==> config.mk <==
export PLATFORM = asap7
export DESIGN_NAME = fetch_unit
export DESIGN_NICKNAME = d
export VERILOG_FILES = /design/src/rtl/fetch_unit.sv
export SDC_FILE = /design/constraint.sdc
export NUM_CORES = 1
export LEC_CHECK = 0
export BUFFER_PORTS_ARGS = -buffer_cell BUFx4_ASAP7_75t_R
export CELL_PAD_IN_SITES_DETAIL_PLACEMENT = 1
export CELL_PAD_IN_SITES_GLOBAL_PLACEMENT = 2
export CORE_MARGIN = 1.5
export CORE_UTILIZATION = 34
export CORNER = BC
export CTS_CLUSTER_DIAMETER = 20
export CTS_CLUSTER_SIZE = 10
export DETAILED_ROUTE_END_ITERATION = 8
export PLACE_DENSITY = 0.85
export SLEW_MARGIN = 30
export SYNTH_ARGS = -nofsm -noshare
export SYNTH_HDL_FRONTEND = slang
export SYNTH_SLANG_ARGS = --single-unit
==> constraint.sdc <==
# times in ps, capacitances in fF
create_clock -name i_clk -period 290 [get_ports i_clk]
set_clock_uncertainty 20 [all_clocks]
set_input_delay 58 -clock i_clk [delete_from_list [all_inputs] [get_ports i_clk]]
set_output_delay 58 -clock i_clk [all_outputs]
set_load 0.5 [all_outputs]
==> src/rtl/fetch_unit.sv <==
// Instruction fetch stage: PC, single-outstanding imem requests, IF/ID register, one-entry skid buffer.
// Optional macro FETCH_MISALIGN_CHECK_EN adds a sticky misaligned-redirect flag and a HALT state.
module fetch_unit #(
    parameter logic [63:0] RESET_PC  = 64'h0000_0000_8000_0000,
    parameter logic [31:0] NOP_INSTR = 32'h0000_0013
) (
    input  logic        i_clk,
    input  logic        i_arst,
    output logic        o_imem_req,
    output logic [63:0] o_imem_addr,
    input  logic        i_imem_ack,
    input  logic [31:0] i_imem_rdata,
    input  logic        i_stall_d,
    input  logic        i_redirect,
    input  logic [63:0] i_redirect_pc,
`ifdef FETCH_MISALIGN_CHECK_EN
    output logic        o_misaligned,
`endif
    output logic        o_valid_d,
    output logic [31:0] o_instr_d,
    output logic [63:0] o_pc_d,
    output logic [63:0] o_pc_plus4_d
);

`ifdef FETCH_MISALIGN_CHECK_EN
    typedef enum logic [2:0] {S_IDLE, S_WAIT, S_HOLD, S_DRAIN, S_HALT} state_t;
`else
    typedef enum logic [1:0] {S_IDLE, S_WAIT, S_HOLD, S_DRAIN} state_t;
`endif

    state_t      state;
    logic [63:0] pc;
    logic [63:0] skid_pc;
    logic [31:0] skid_instr;
    logic [63:0] tgt;
    logic        halted;

`ifdef FETCH_MISALIGN_CHECK_EN
    assign tgt    = i_redirect_pc;
    assign halted = (state == S_HALT);
`else
    assign tgt    = i_redirect_pc & ~64'h3;
    assign halted = 1'b0;
`endif

    always_ff @(posedge i_clk) begin
        if (!i_arst) begin
            state        <= S_IDLE;
            pc           <= RESET_PC;
            skid_pc      <= '0;
            skid_instr   <= NOP_INSTR;
            o_imem_req   <= 1'b0;
            o_imem_addr  <= RESET_PC;
            o_valid_d    <= 1'b0;
            o_instr_d    <= NOP_INSTR;
            o_pc_d       <= '0;
            o_pc_plus4_d <= 64'd4;
`ifdef FETCH_MISALIGN_CHECK_EN
            o_misaligned <= 1'b0;
`endif
        end else if (i_redirect && !halted) begin
            // Flush wins over stall: the slot holds a younger, wrong-path instruction.
            pc           <= tgt;
            o_valid_d    <= 1'b0;
            o_instr_d    <= NOP_INSTR;
            o_pc_d       <= '0;
            o_pc_plus4_d <= 64'd4;
`ifdef FETCH_MISALIGN_CHECK_EN
            if (|i_redirect_pc[1:0]) begin
                o_misaligned <= 1'b1;
                state        <= S_HALT;
                o_imem_req   <= 1'b0;
            end else
`endif
            if ((state == S_WAIT || state == S_DRAIN) && !i_imem_ack) begin
                // Request still in flight: keep presenting the old address until its ack.
                state      <= S_DRAIN;
                o_imem_req <= 1'b1;
            end else begin
                // A same-cycle ack (even a stale one in DRAIN) retires the old request.
                state       <= S_WAIT;
                o_imem_req  <= 1'b1;
                o_imem_addr <= tgt;
            end
        end else begin
            case (state)
                S_IDLE: begin
                    state       <= S_WAIT;
                    o_imem_req  <= 1'b1;
                    o_imem_addr <= pc;
                end
                S_WAIT: begin
                    if (i_imem_ack) begin
                        pc          <= pc + 64'd4;
                        o_imem_addr <= pc + 64'd4;
                        if (!i_stall_d) begin
                            o_valid_d    <= 1'b1;
                            o_instr_d    <= i_imem_rdata;
                            o_pc_d       <= pc;
                            o_pc_plus4_d <= pc + 64'd4;
                        end else begin
                            skid_instr <= i_imem_rdata;
                            skid_pc    <= pc;
                            state      <= S_HOLD;
                            o_imem_req <= 1'b0;
                        end
                    end else if (!i_stall_d) begin
                        o_valid_d    <= 1'b0;
                        o_instr_d    <= NOP_INSTR;
                        o_pc_d       <= '0;
                        o_pc_plus4_d <= 64'd4;
                    end
                end
                S_HOLD: begin
                    if (!i_stall_d) begin
                        o_valid_d    <= 1'b1;
                        o_instr_d    <= skid_instr;
                        o_pc_d       <= skid_pc;
                        o_pc_plus4_d <= skid_pc + 64'd4;
                        state        <= S_WAIT;
                        o_imem_req   <= 1'b1;
                    end
                end
                S_DRAIN: begin
                    if (i_imem_ack) begin
                        state       <= S_WAIT;
                        o_imem_addr <= pc;
                    end
                end
                default: ;  // HALT: parked until reset
            endcase
        end
    end

endmodule

Word level (Yosys, flattened, before mapping). Index checks and enable logic that the tools add are counted.

Add/subtract/negate cells: 2. Reduce and logical (&&, ||, !) cells: 18. Multiplexer cells: 39. Bitwise logic cells: 2. Eq/ne operators: 11.

Operator list (number): 64-bit two-way mux (15); 64-bit one-hot mux with 2 select lines (2); 64-bit one-hot mux with 3 select lines (1); 64-bit by 3-bit adder with 64-bit output, second input constant (2); 32-bit two-way mux (4); 32-bit one-hot mux with 2 select lines (1); 4-bit AND reduction (4); 3-bit inequality test, second input constant (5); 2-bit two-way mux (6); 2-bit one-hot mux with 4 select lines (1); 4-bit nonzero test (2); 1-bit two-way mux (7); 2-bit inequality test, second input constant (3); 2-bit AND reduction (3); 2-bit nonzero test (3); 2-bit equality test, second input constant (2); 1-bit one-hot mux with 3 select lines (1); 3-bit AND reduction (1); 2-bit by 1-bit equality test with 1-bit output, second input constant (1); 2-bit zero test (1); 1-bit inverter (2); 1-bit one-hot mux with 2 select lines (1); 2-bit OR reduction (1); 1-bit logical AND (1); other kinds (2) (2).

Output and inout bits: 226. Bits in registers: 388.

Depth between registers and ports, before layout. Gate-level depths: netlist (run 1).

Depth after elaboration: 5. Gate-level depth with buffers: 11. Depth with buffers taken out: 7.

Least setup slack after synthesis (run 1). No wires, ideal clock.

Path kind: register to register. Start point: register skid_pc[2]. End point: register o_pc_plus4_d[58]. Path buffers: 1. Stages on the path, launching flop included: 9. Arrival: 271.9 ps. Period minus slack after synthesis: 307.1 ps. Slack: -17.1 ps. Cells stage by stage: DFFHQNx1 -> OR4x2 -> OR5x1 -> OR3x1 -> BUFx3 -> OR4x1 -> OR4x1 -> NAND2x1 -> AO22x1.

Word-level cells in the longest chain between the ends: 3.

Ends and longest elaborated chain: start, declared (RTL line 33) `logic [63:0] skid_pc;`; start signal, assigned (RTL line 103) `skid_pc <= pc;`; 64-bit by 3-bit adder with 64-bit output (RTL line 119) `o_pc_plus4_d <= skid_pc + 64'd4;`; 64-bit two-way mux (RTL line 115) `if (!i_stall_d) begin`; 64-bit one-hot mux with 2 select lines (RTL line 86) `case (state)`; end signal, assigned (RTL line 100) `o_pc_plus4_d <= pc + 64'd4;`; end signal, assigned (RTL line 119); end, declared (RTL line 22) `output logic [63:0] o_pc_plus4_d`.

Every way passes these cells. The select of a mux whose other input is x is not followed. A chain may end at the register's enable or synchronous reset.

Worst setup path after layout (run 1).
Start point: register state[1]. End point: register o_pc_plus4_d[54].

Word-level cells in the longest chain between the ends: 3. Elaborated cells between the ends (all ways): 7.

Ends and longest elaborated chain: start, declared (RTL line 31) `state_t state;`; start signal, assigned (RTL line 48) `state <= S_IDLE;`; start signal, assigned (RTL line 77) `state <= S_DRAIN;`; start signal, assigned (RTL line 81) `state <= S_WAIT;`; 2-bit equality test / 2-bit by 1-bit equality test with 1-bit output (equally long branches) (RTL line 86); 2-bit inequality test (no source line) / 2-bit nonzero test (equally long branches); 3-bit AND reduction (no source line).

Parallel ways exist; a longest one is shown, timed or not.

==> metrics, run 1 <==
Post-Syn Instances=2373; failing checks=setup timing; H-tree levels=2; CTS tree=built; sw power=between 1 and 1.5 mW; Slew HR=27.6%; Via density=~8.4; synth top area cells=DFFHQNx1 37%, OA211x2 14%, BUFx2 5.6%; r2r endpoint=o_pc_plus4_d[54]; Cell variety after synth=38; Post-Place Worst Slack=-17.3 ps; nets=2921; Seq/Total Area, Yosys=between 30% and 40%; Max VDD drop=0.00537 V; hold_ws=5.48 ps; pwr/cell area=approximately 15000 mW/mm²; Max Cap Viol=0; fin crit period=between 300 and 400 ps; Ports=327; Detailed Route Iter0 Violations=638; post-synth top area cell=DFFHQNx1; share of layout cells above drive strength 1=between 40 and 50%; Yosys top cell area share=36.9%; largest net degree at the start of global routing=between 100 and 150; fin crit share=108%; Flop pwr share=around two fifths; Synth Register Bits=around 380; R2R cell count=6; fmax=about 3200 MHz; RSZ-0062 raised after global routing=yes; Port Buffer Count=approximately 320; worst-path fanout max=74; CP Launch Type=register; Slew @ Worst Pin=~230 ps; Arr. time, crit path=359 ps; vias in the first global route=23900; Detail Route Antenna Nets=0; Mapped Area=roughly 300 µm²; fin cells=3096; worst reg2reg setup slack=-25 ps; worst-skew pair later-pin latency=approximately 74 ps; WS Path Type=reg2reg; RD Place Congestion=slightly below 0.6; CP startpoint=state[1]; GRT Total Usage=~11%; commonest cells in the netlist=378 x DFFHQNx1, 370 x OA211x2, 325 x INVx1; total power=approximately 5.4 mW; Worst Path Required=~330 ps; synth warn=1; Die H=between 30 and 40 µm; worst setup slack after layout=-24.5 ps; Worst R2R Start=state[1]; internal power=4.00 mW; CORE AREA=roughly 870 µm²; Max Slew Vio Count=0; power share of the combinational group=19.3%; top-count cell post-synth=DFFHQNx1; placed insts=about 3000; cell area after layout=approximately 370 µm²; clock share of power=40.3%; Hold Crit Class=in2reg; n_diodes=0; Clk pin slew, worst setup/hold paths=approximately 10 ps; via count=~26000; placed cell area=345 µm²; Leak=approximately 240 nW; drt drc=0; cts bufs inserted=between 40 and 50; DPL Wire Length=7500 µm; crit path to=o_pc_plus4_d[54]; first-pass GRT wire length=between 15000 and 20000 µm; Final Hold Vio Count=0; WL/cell=between 3 and 4 µm; Congestion Overflow GR=0; status=complete, but fails checks; Post-Route WL=around 10000 µm; worst-case clock buffer depth=3; die area=roughly 0.0011 mm²; ys async rst share=0%; Sink Count=~380; Post-synth top flop=DFFHQNx1; Crit. End Element=register; num rows=109; Avg Inst Size Synth=between 0.1 and 0.15 µm²; DRT Pass-1 Iters=4; Starting Density=roughly a third; Net Sw Frac=25.8%; chip width=about 33 µm; final setup vio count=32; area grow syn2layout=22.5%; Root Driver=BUFx8
[worst min-delay path by stage]
stage	from	to	slack, ps	cells past startpoint
after detailed placement	o_pc_plus4_d[2]	o_pc_plus4_d[2]	16	1
final	i_imem_rdata[7]	skid_instr[7]	5	3
after global routing	i_imem_rdata[20]	skid_instr[20]	0.8	3
after CTS	i_redirect_pc[15]	pc[15]	0.08	4
after floorplan	o_pc_plus4_d[2]	o_pc_plus4_d[2]	14	1
after global placement	o_pc_plus4_d[2]	o_pc_plus4_d[2]	15	1
[logic make-up (layout without fill, tap and decap cells)]
kind of cell	after synthesis	in the layout	synth area share (%)
AO/OA/AOI/OAI	805	805	32.0
AND/OR/NAND/NOR	570	570	17.4
buffers and inverters	564	1009	10.7
flip-flops	378	378	36.9
XOR/XNOR	55	55	2.97
other	1	6	0.0146
[through the flow]
step / utilization (%) / setup TNS [ps]
global route: 42.0 / -166
finish: 42.0 / -161
floorplan: - / -276
global placement: 39.6 / -408
CTS: 41.9 / -54.2
detailed placement: 39.6 / -516
[routing by layer]
layer | wire, µm | part of all wire (%) | track usage, %
M7 | 0 | 0 | 0.0208
M6 | 0 | 0 | 0
M5 | 420 | 4.0 | 2.92
M4 | 1220 | 12 | 3.54
M3 | 5010 | 48 | 22.9
M2 | 3800 | 36 | 25.5
[what timing repair did]
action / 4_1_cts / 5_1_grt
cloned: 1 / 0
endpoints found under the hold margin: 47 / 0
hold buffers: 68 / 0
endpoints found under the setup margin: 69 / 70
gates resized for setup: 13 / 5
setup buffers: 11 / 8
pin swaps: 25 / 28
[sequential cells by signal (all words and copies together), names as in the netlist]
name,flops
o_instr_d,32
o_imem_req,1
skid_instr,32
o_imem_addr,62
o_valid_d,1
state,2
pc,62
skid_pc,62
o_pc_d,62
o_pc_plus4_d,62
[power by group through the flow]
stage                     logic, mW  registers [mW]  clock network (mW)
after floorplan               0.667            2.23                   0
after global placement         1.00            2.23                   0
after detailed placement       1.01            2.23                   0
after CTS                      1.03            2.18                2.19
after global routing           1.08            2.18                2.26
final                          1.04            2.18                2.18
[critical path, stage by stage, from the launching register on]
cell      delay (ps)
DFFHQNx1          41
INVx2             19
AND2x2            29
BUFx6f            20
OA211x2           71
AO21x1            18
OA211x2           22
[layout make-up]
cell class,count,area [µm²]
flip-flops and latches,378,110
fillers,5325,505
inverters,325,14.2
well taps,273,7.96
tie cells,6,0.262
multi-input cells,1430,157
repair buffers,636,62.3
clock buffers,48,14.0
[cells in the final DEF (no fill, tap or decap), drive strengths merged, types with 3 or more instances in the layout]
cell type	netlist	final
AND2	19	19
AND3	54	54
AND4	4	4
AO21	144	144
AO22	3	3
AO221	78	78
AO222	3	3
AO32	30	30
AOI21	10	10
AOI211	65	65
BUF	239	684
DFFHQN	378	378
INV	325	325
NAND2	166	166
NOR2	51	51
NOR3	8	8
OA21	44	44
OA211	370	370
OA22	3	3
OAI21	47	47
OAI22	3	3
OR2	33	33
OR3	158	158
OR4	58	58
OR5	18	18
TIELO	1	6
XNOR2	43	43
XOR2	12	12
Power figures use the tool's default switching activity.
==> run 2, diff against run 1 <==
- ABC_AREA: not set -> 1
- PLACE_DENSITY: 0.85 -> 0.86
==> run 2 against run 1 <==
Effect of this change: the run now ends clean; total power up 9.6%; sequential power is 7% higher; count of clock-buffer cells in the layout fell by 1; critical endpoint is now o_imem_addr[43]; highest routed layer unchanged.
==> metrics, run 2 <==
RD Place Congestion=approximately 0.62; slowest CP cell=DFFHQNx1; routing usage on M4=3.14%; worst path cell trace=NOR2x2 > NAND2x2 > NOR2x2 > NAND2x2 > NOR2x2 > AND2x2 > XOR2x2 > NAND2x1 > AOI21x1; Sink Count=about 380; WS Path Type=reg2reg; M2 Track Usage GR=between 20% and 30%; largest net degree at the start of global routing=101; Cell variety after synth=38; total power=~6 mW; M3 Use GR=just under 20%; fin util=approximately 40%; vias in the first global route=about 25000; share of layout cells above drive strength 1=~34%; Port Buffer Count=~320; Routed M3 length=4900 µm; placed insts=roughly 3400; Net Sw Frac=29.2%; final setup vio count=0; Slew @ Worst Pin=about 200 ps; power share of the combinational group=a little under a quarter; synth top area cells=DFFHQNx1 32%, NAND2x1 11%, AOI21x1 8.1%; fin crit share=93.7%; Post-synth top flop=DFFHQNx1; sw power=between 1.5 and 2 mW; # resized after CTS=0; internal power=about 4.2 mW; Hold Crit Class=in2reg; num rows=116; commonest non-fill, non-tap cell in the layout=NAND2x1; first-pass GRT wire length=around 16000 µm; Yosys top cell area share=32.3%; synth warn=1; Post-Syn Instances=2898; fin crit period=272 ps; Root Driver=BUFx8; worst-path fanout max=5; worst-skew pair later-pin latency=~75 ps; Max VDD drop=roughly 0.0051 V; commonest non-fill, non-tap cells in the layout=446 x NAND2x1, 411 x INVx1, 377 x DFFHQNx1; Arr. time, crit path=approximately 310 ps; Congestion Overflow GR=0; die area=about 0.0012 mm²; fin cells=between 3000 and 4000; DRT Pass-1 Iters=4; Seq/Total Area, Yosys=between 30% and 40%; fillers=6279; CTS tree=built; M2 WL=roughly 4600 µm; register area=110 µm²; chip width=approximately 35 µm; clock share of power=~37%; Clk pin slew, worst setup/hold paths=approximately 9 ps; via count=around 28000; CORE AREA=991 µm²; gr busiest metal=M2; Flop pwr share=39.4%; DR WL M4=1120 µm; area of the multi-input gates=197 µm²; slowest stage delay, CP=approximately 52 ps; H-tree levels=2; WL/cell=3.06 µm; ys async rst share=0%; Detail Route Antenna Nets=0; GRT Total Usage=10.6%; Synth Register Bits=~380; Starting Density=between 30% and 40%; Slew HR=37.3%; Detailed Route Iter0 Violations=roughly 540; Worst Path Required=roughly 330 ps; cts bufs inserted=between 40 and 50; DPL Wire Length=8120 µm; nets=around 3400; Post-Route WL=11000 µm; Avg Inst Size Synth=0.118 µm²; Mapped Area=341 µm²; Leak=roughly 250 nW; commonest cells in the netlist=446 x NAND2x1, 414 x INVx1, 378 x DFFHQNx1; Crit. End Element=register; Max Slew Vio Count=0; drt drc=0; Max Cap Viol=0; status=completed; post-synth top area cell=DFFHQNx1; fmax=~3700 MHz; n_diodes=0; pwr/cell area=approximately 15000 mW/mm²; worst-case clock buffer depth=3; most used cell, CP=NOR2x2; Ports=327; Via density=just under 8; area grow syn2layout=18.0%; RSZ-0062 raised after global routing=no; Die H=34.7 µm; top-count cell post-synth=NAND2x1; CP Launch Type=register; Final Hold Vio Count=0
run 2: cell types whose count changed after synthesis, sizes merged, moves of 94 or more:
| cell | before | now |
|---|---|---|
| NOR2 | 51 | 289 |
| OR3 | 158 | 1 |
| AOI21 | 10 | 238 |
| INV | 325 | 419 |
| OA211 | 370 | 119 |
| NAND2 | 166 | 460 |
| OA21 | 44 | 255 |
run 2: layout make-up:
class | instances | area share (%)
repair buffers | 550 | 13.4
clock buffers | 47 | 3.45
flip-flops and latches | 378 | 27.4
multi-input cells | 1898 | 49.0
tie cells | 6 | 0.0652
inverters | 419 | 4.59
well taps | 291 | 2.11
run 2: critical path: cells and delay by family, from the launching register on:
| kind | cells | cell delay [ps] |
|---|---|---|
| and+or+nand+nor | 7 | 135 |
| DFF | 1 | 52 |
| xor gates and xnor gates | 1 | 29 |
| AOI/OAI and AO/OA | 1 | 11 |
run 2: logic make-up (layout without fill, tap and decap cells):
family,count (synthesis),count (layout),share of synthesized area [%]
compound gates,988,988,32.2
simple gates,862,862,23.2
buf+inv,621,1016,9.94
flops,378,378,32.3
xor+xnor,48,48,2.27
other cells,1,6,0.0128
run 2: worst paths after layout:
| check | start | endpoint | slack, ps | depth (start not counted) |
|---|---|---|---|---|
| max reg2reg | pc[3] | o_imem_addr[43] | 18 | 9 |
| min | i_redirect_pc[18] | pc[18] | 10 | 5 |
| min reg2reg | skid_instr[1] | skid_instr[1] | 15 | 1 |
| max | pc[3] | o_imem_addr[43] | 18 | 9 |
run 2: per-stage QoR:
step	hold WS [ps]	cell area [µm²]	setup slack (ps)	TNS [ps]
final	9.90	403	18.3	0
after global routing	4.06	403	12.3	0
after CTS	0.107	402	6.94	0
after floorplan	13.2	342	54.8	0
after global placement	13.8	376	-34.6	-1171
after detailed placement	14.4	376	-8.17	-204
run 2: power groups by stage:
stage | Sequential, mW | Combinational, mW | Clock, mW
6_report | 2.33 | 1.41 | 2.17
5_1_grt | 2.34 | 1.47 | 2.26
4_1_cts | 2.33 | 1.40 | 2.19
3_5_place_dp | 2.38 | 1.34 | 0
3_3_place_gp | 2.38 | 1.34 | 0
2_1_floorplan | 2.35 | 0.996 | 0
run 2: per-layer routing:
metal | vias to the layer above | part of all wire (%)
M7 | - | 0
M3 | 1623 | 45
M1 | 10300 | -
M6 | 0 | 0
M4 | 258 | 10
M5 | 0 | 3.2
M2 | 15600 | 42
run 2: timing repair:
item | 4_1_cts | 5_1_grt
setup buffers | 0 | 1
endpoints found under the setup margin | 0 | 48
hold buffers | 155 | 0
hold endpoints to repair | 164 | 0
==> run 3, diff against run 2 <==
- REMOVE_ABC_BUFFERS: not set -> 1
==> run 3 against run 2 <==
Effect of this change: die area did not move; clock power barely moved; cell area barely moved; sequential share of layout area barely moved; critical path depth did not move; maximum frequency fell by 1.9%; register-to-register slack got worse by 5 ps; count of clock-buffer cells in the layout did not move; critical endpoint is now skid_instr[1]; setup slack got worse by 5.2 ps; cell count rose by 0.14%.
==> metrics, run 3 (synthesis gave the netlist of run 2 again) <==
cts bufs inserted=43; Die H=roughly 35 µm; Clk pin slew, worst setup/hold paths=between 9 and 10 ps; Final Hold Vio Count=0; worst-skew pair later-pin latency=76 ps; WP buf/inv=4; fin crit share=95.5%; slowest CP cell=DFFHQNx2; chip width=around 35 µm; Port Buffer Count=318; RD Place Congestion=about 0.63; Slew HR=between 50% and 60%; worst path cell trace=INVx2 > NAND2x2 > NOR2x2 > INVx2 > NOR2x2 > INVx2 > BUFx6f > OA21x2 > OAI21x1; Hold Crit Class=in2reg; Worst Path Required=around 330 ps; commonest non-fill, non-tap cells in the layout=446 x NAND2x1, 410 x INVx1, 377 x DFFHQNx1; first-pass GRT wire length=16100 µm; area grow syn2layout=17.9%; Max Cap Viol=0; family with the most delay on the worst path=buffers and inverters; cell area after layout=402 µm²; Crit. End Element=register; most used cell, CP=INVx2; setup TNS=0 ps; CORE AREA=approximately 1000 µm²; Via density=~7.7; RSZ-0062 raised after global routing=no; GRT Total Usage=~11%; slowest stage delay, CP=a little under 50 ps; Detailed Route Iter0 Violations=approximately 520; Arr. time, crit path=321 ps; CTS tree=built; placed cell area=roughly 380 µm²; Sink Count=378; largest net degree at the start of global routing=87; n_diodes=0; Starting Density=about a third; share of layout cells above drive strength 1=between 30% and 40%; nets=3402; Detail Route Antenna Nets=0; Post-Route WL=between 10000 and 15000 µm; num rows=116; Ports=about 330; Max VDD drop=roughly 0.0058 V; H-tree levels=2; Leak=250 nW; vias in the first global route=between 20000 and 30000; Post-CTS Setup Inserts=0; DPL Wire Length=8320 µm; final setup vio count=0; CP Launch Type=register; via count=27700; Slew @ Worst Pin=between 150 and 200 ps; DRT Pass-1 Iters=4; Congestion Overflow GR=0; fin crit period=between 200 and 300 ps; pwr/cell area=between 10000 and 15000 mW/mm²; WS Path Type=reg2reg; Max Slew Vio Count=0; Root Driver=BUFx8; commonest non-fill, non-tap cell in the layout=NAND2x1; fmax=3610 MHz; WL/cell=approximately 3.1 µm; drt drc=0; die area=~0.0012 mm²; status=completed; worst-path fanout max=41; worst-case clock buffer depth=3; fin util=around 41%
[run 3: cell types whose count changed in the layout (fill, tap and decap cells not counted), sizes merged]
cell	delta
BUF	+5
[run 3: routing by layer]
layer	GRT usage (%)	wire [µm]
M5	2.08	322
M2	25.5	4370
M3	21.9	5320
M4	3.78	1270
M7	0	0
M6	0	0
[run 3: final timing paths]
| path | start | endpoint | slack, ps | depth (start not counted) |
|---|---|---|---|---|
| setup / recovery | state[0] | skid_instr[1] | 13 | 9 |
| hold / removal | i_redirect_pc[11] | pc[11] | 6 | 4 |
| setup reg to reg | state[0] | skid_instr[1] | 13 | 9 |
| hold reg to reg | skid_instr[0] | skid_instr[0] | 14 | 1 |
[run 3: tightest hold or removal path: stages]
cell,delay (ps)
BUFx4,16
NAND2x1,8
AND3x1,18
NOR2x1,7
[run 3: metrics by stage]
| stage | hold slack (ps) | setup WS [ps] | cells | total power [mW] |
|---|---|---|---|---|
| 3_5_place_dp | 14.2 | 18.0 | 3395 | 3.73 |
| 3_3_place_gp | 13.9 | 19.4 | 3395 | 3.72 |
| 4_1_cts | 0.896 | 23.0 | 3592 | 5.93 |
| 6_report | 5.68 | 13.1 | 3594 | 5.93 |
| 5_1_grt | 1.80 | 12.1 | 3594 | 6.08 |
| 2_1_floorplan | 13.2 | -1103 | 2701 | 3.58 |
[run 3: what timing repair did]
item	4_1_cts	5_1_grt
gates resized for setup	0	4
endpoints found under the setup margin	0	25
hold buffers	150	0
hold endpoints to repair	159	0
[run 3: layout make-up]
type,instances,area [µm²]
Fill cell,6335,589
Multi-Input combinational cell,1898,197
Sequential cell,378,110
Timing Repair Buffer,555,53.7
Inverter,419,18.5
Clock buffer,47,13.9
Tap cell,291,8.49
Tie cell,6,0.262
[run 3: where the power goes]
part | internal, mW | switching (mW)
registers | 2.19 | 0.140
clock network | 1.34 | 0.844
logic | 0.651 | 0.764
total | 4.18 | 1.75
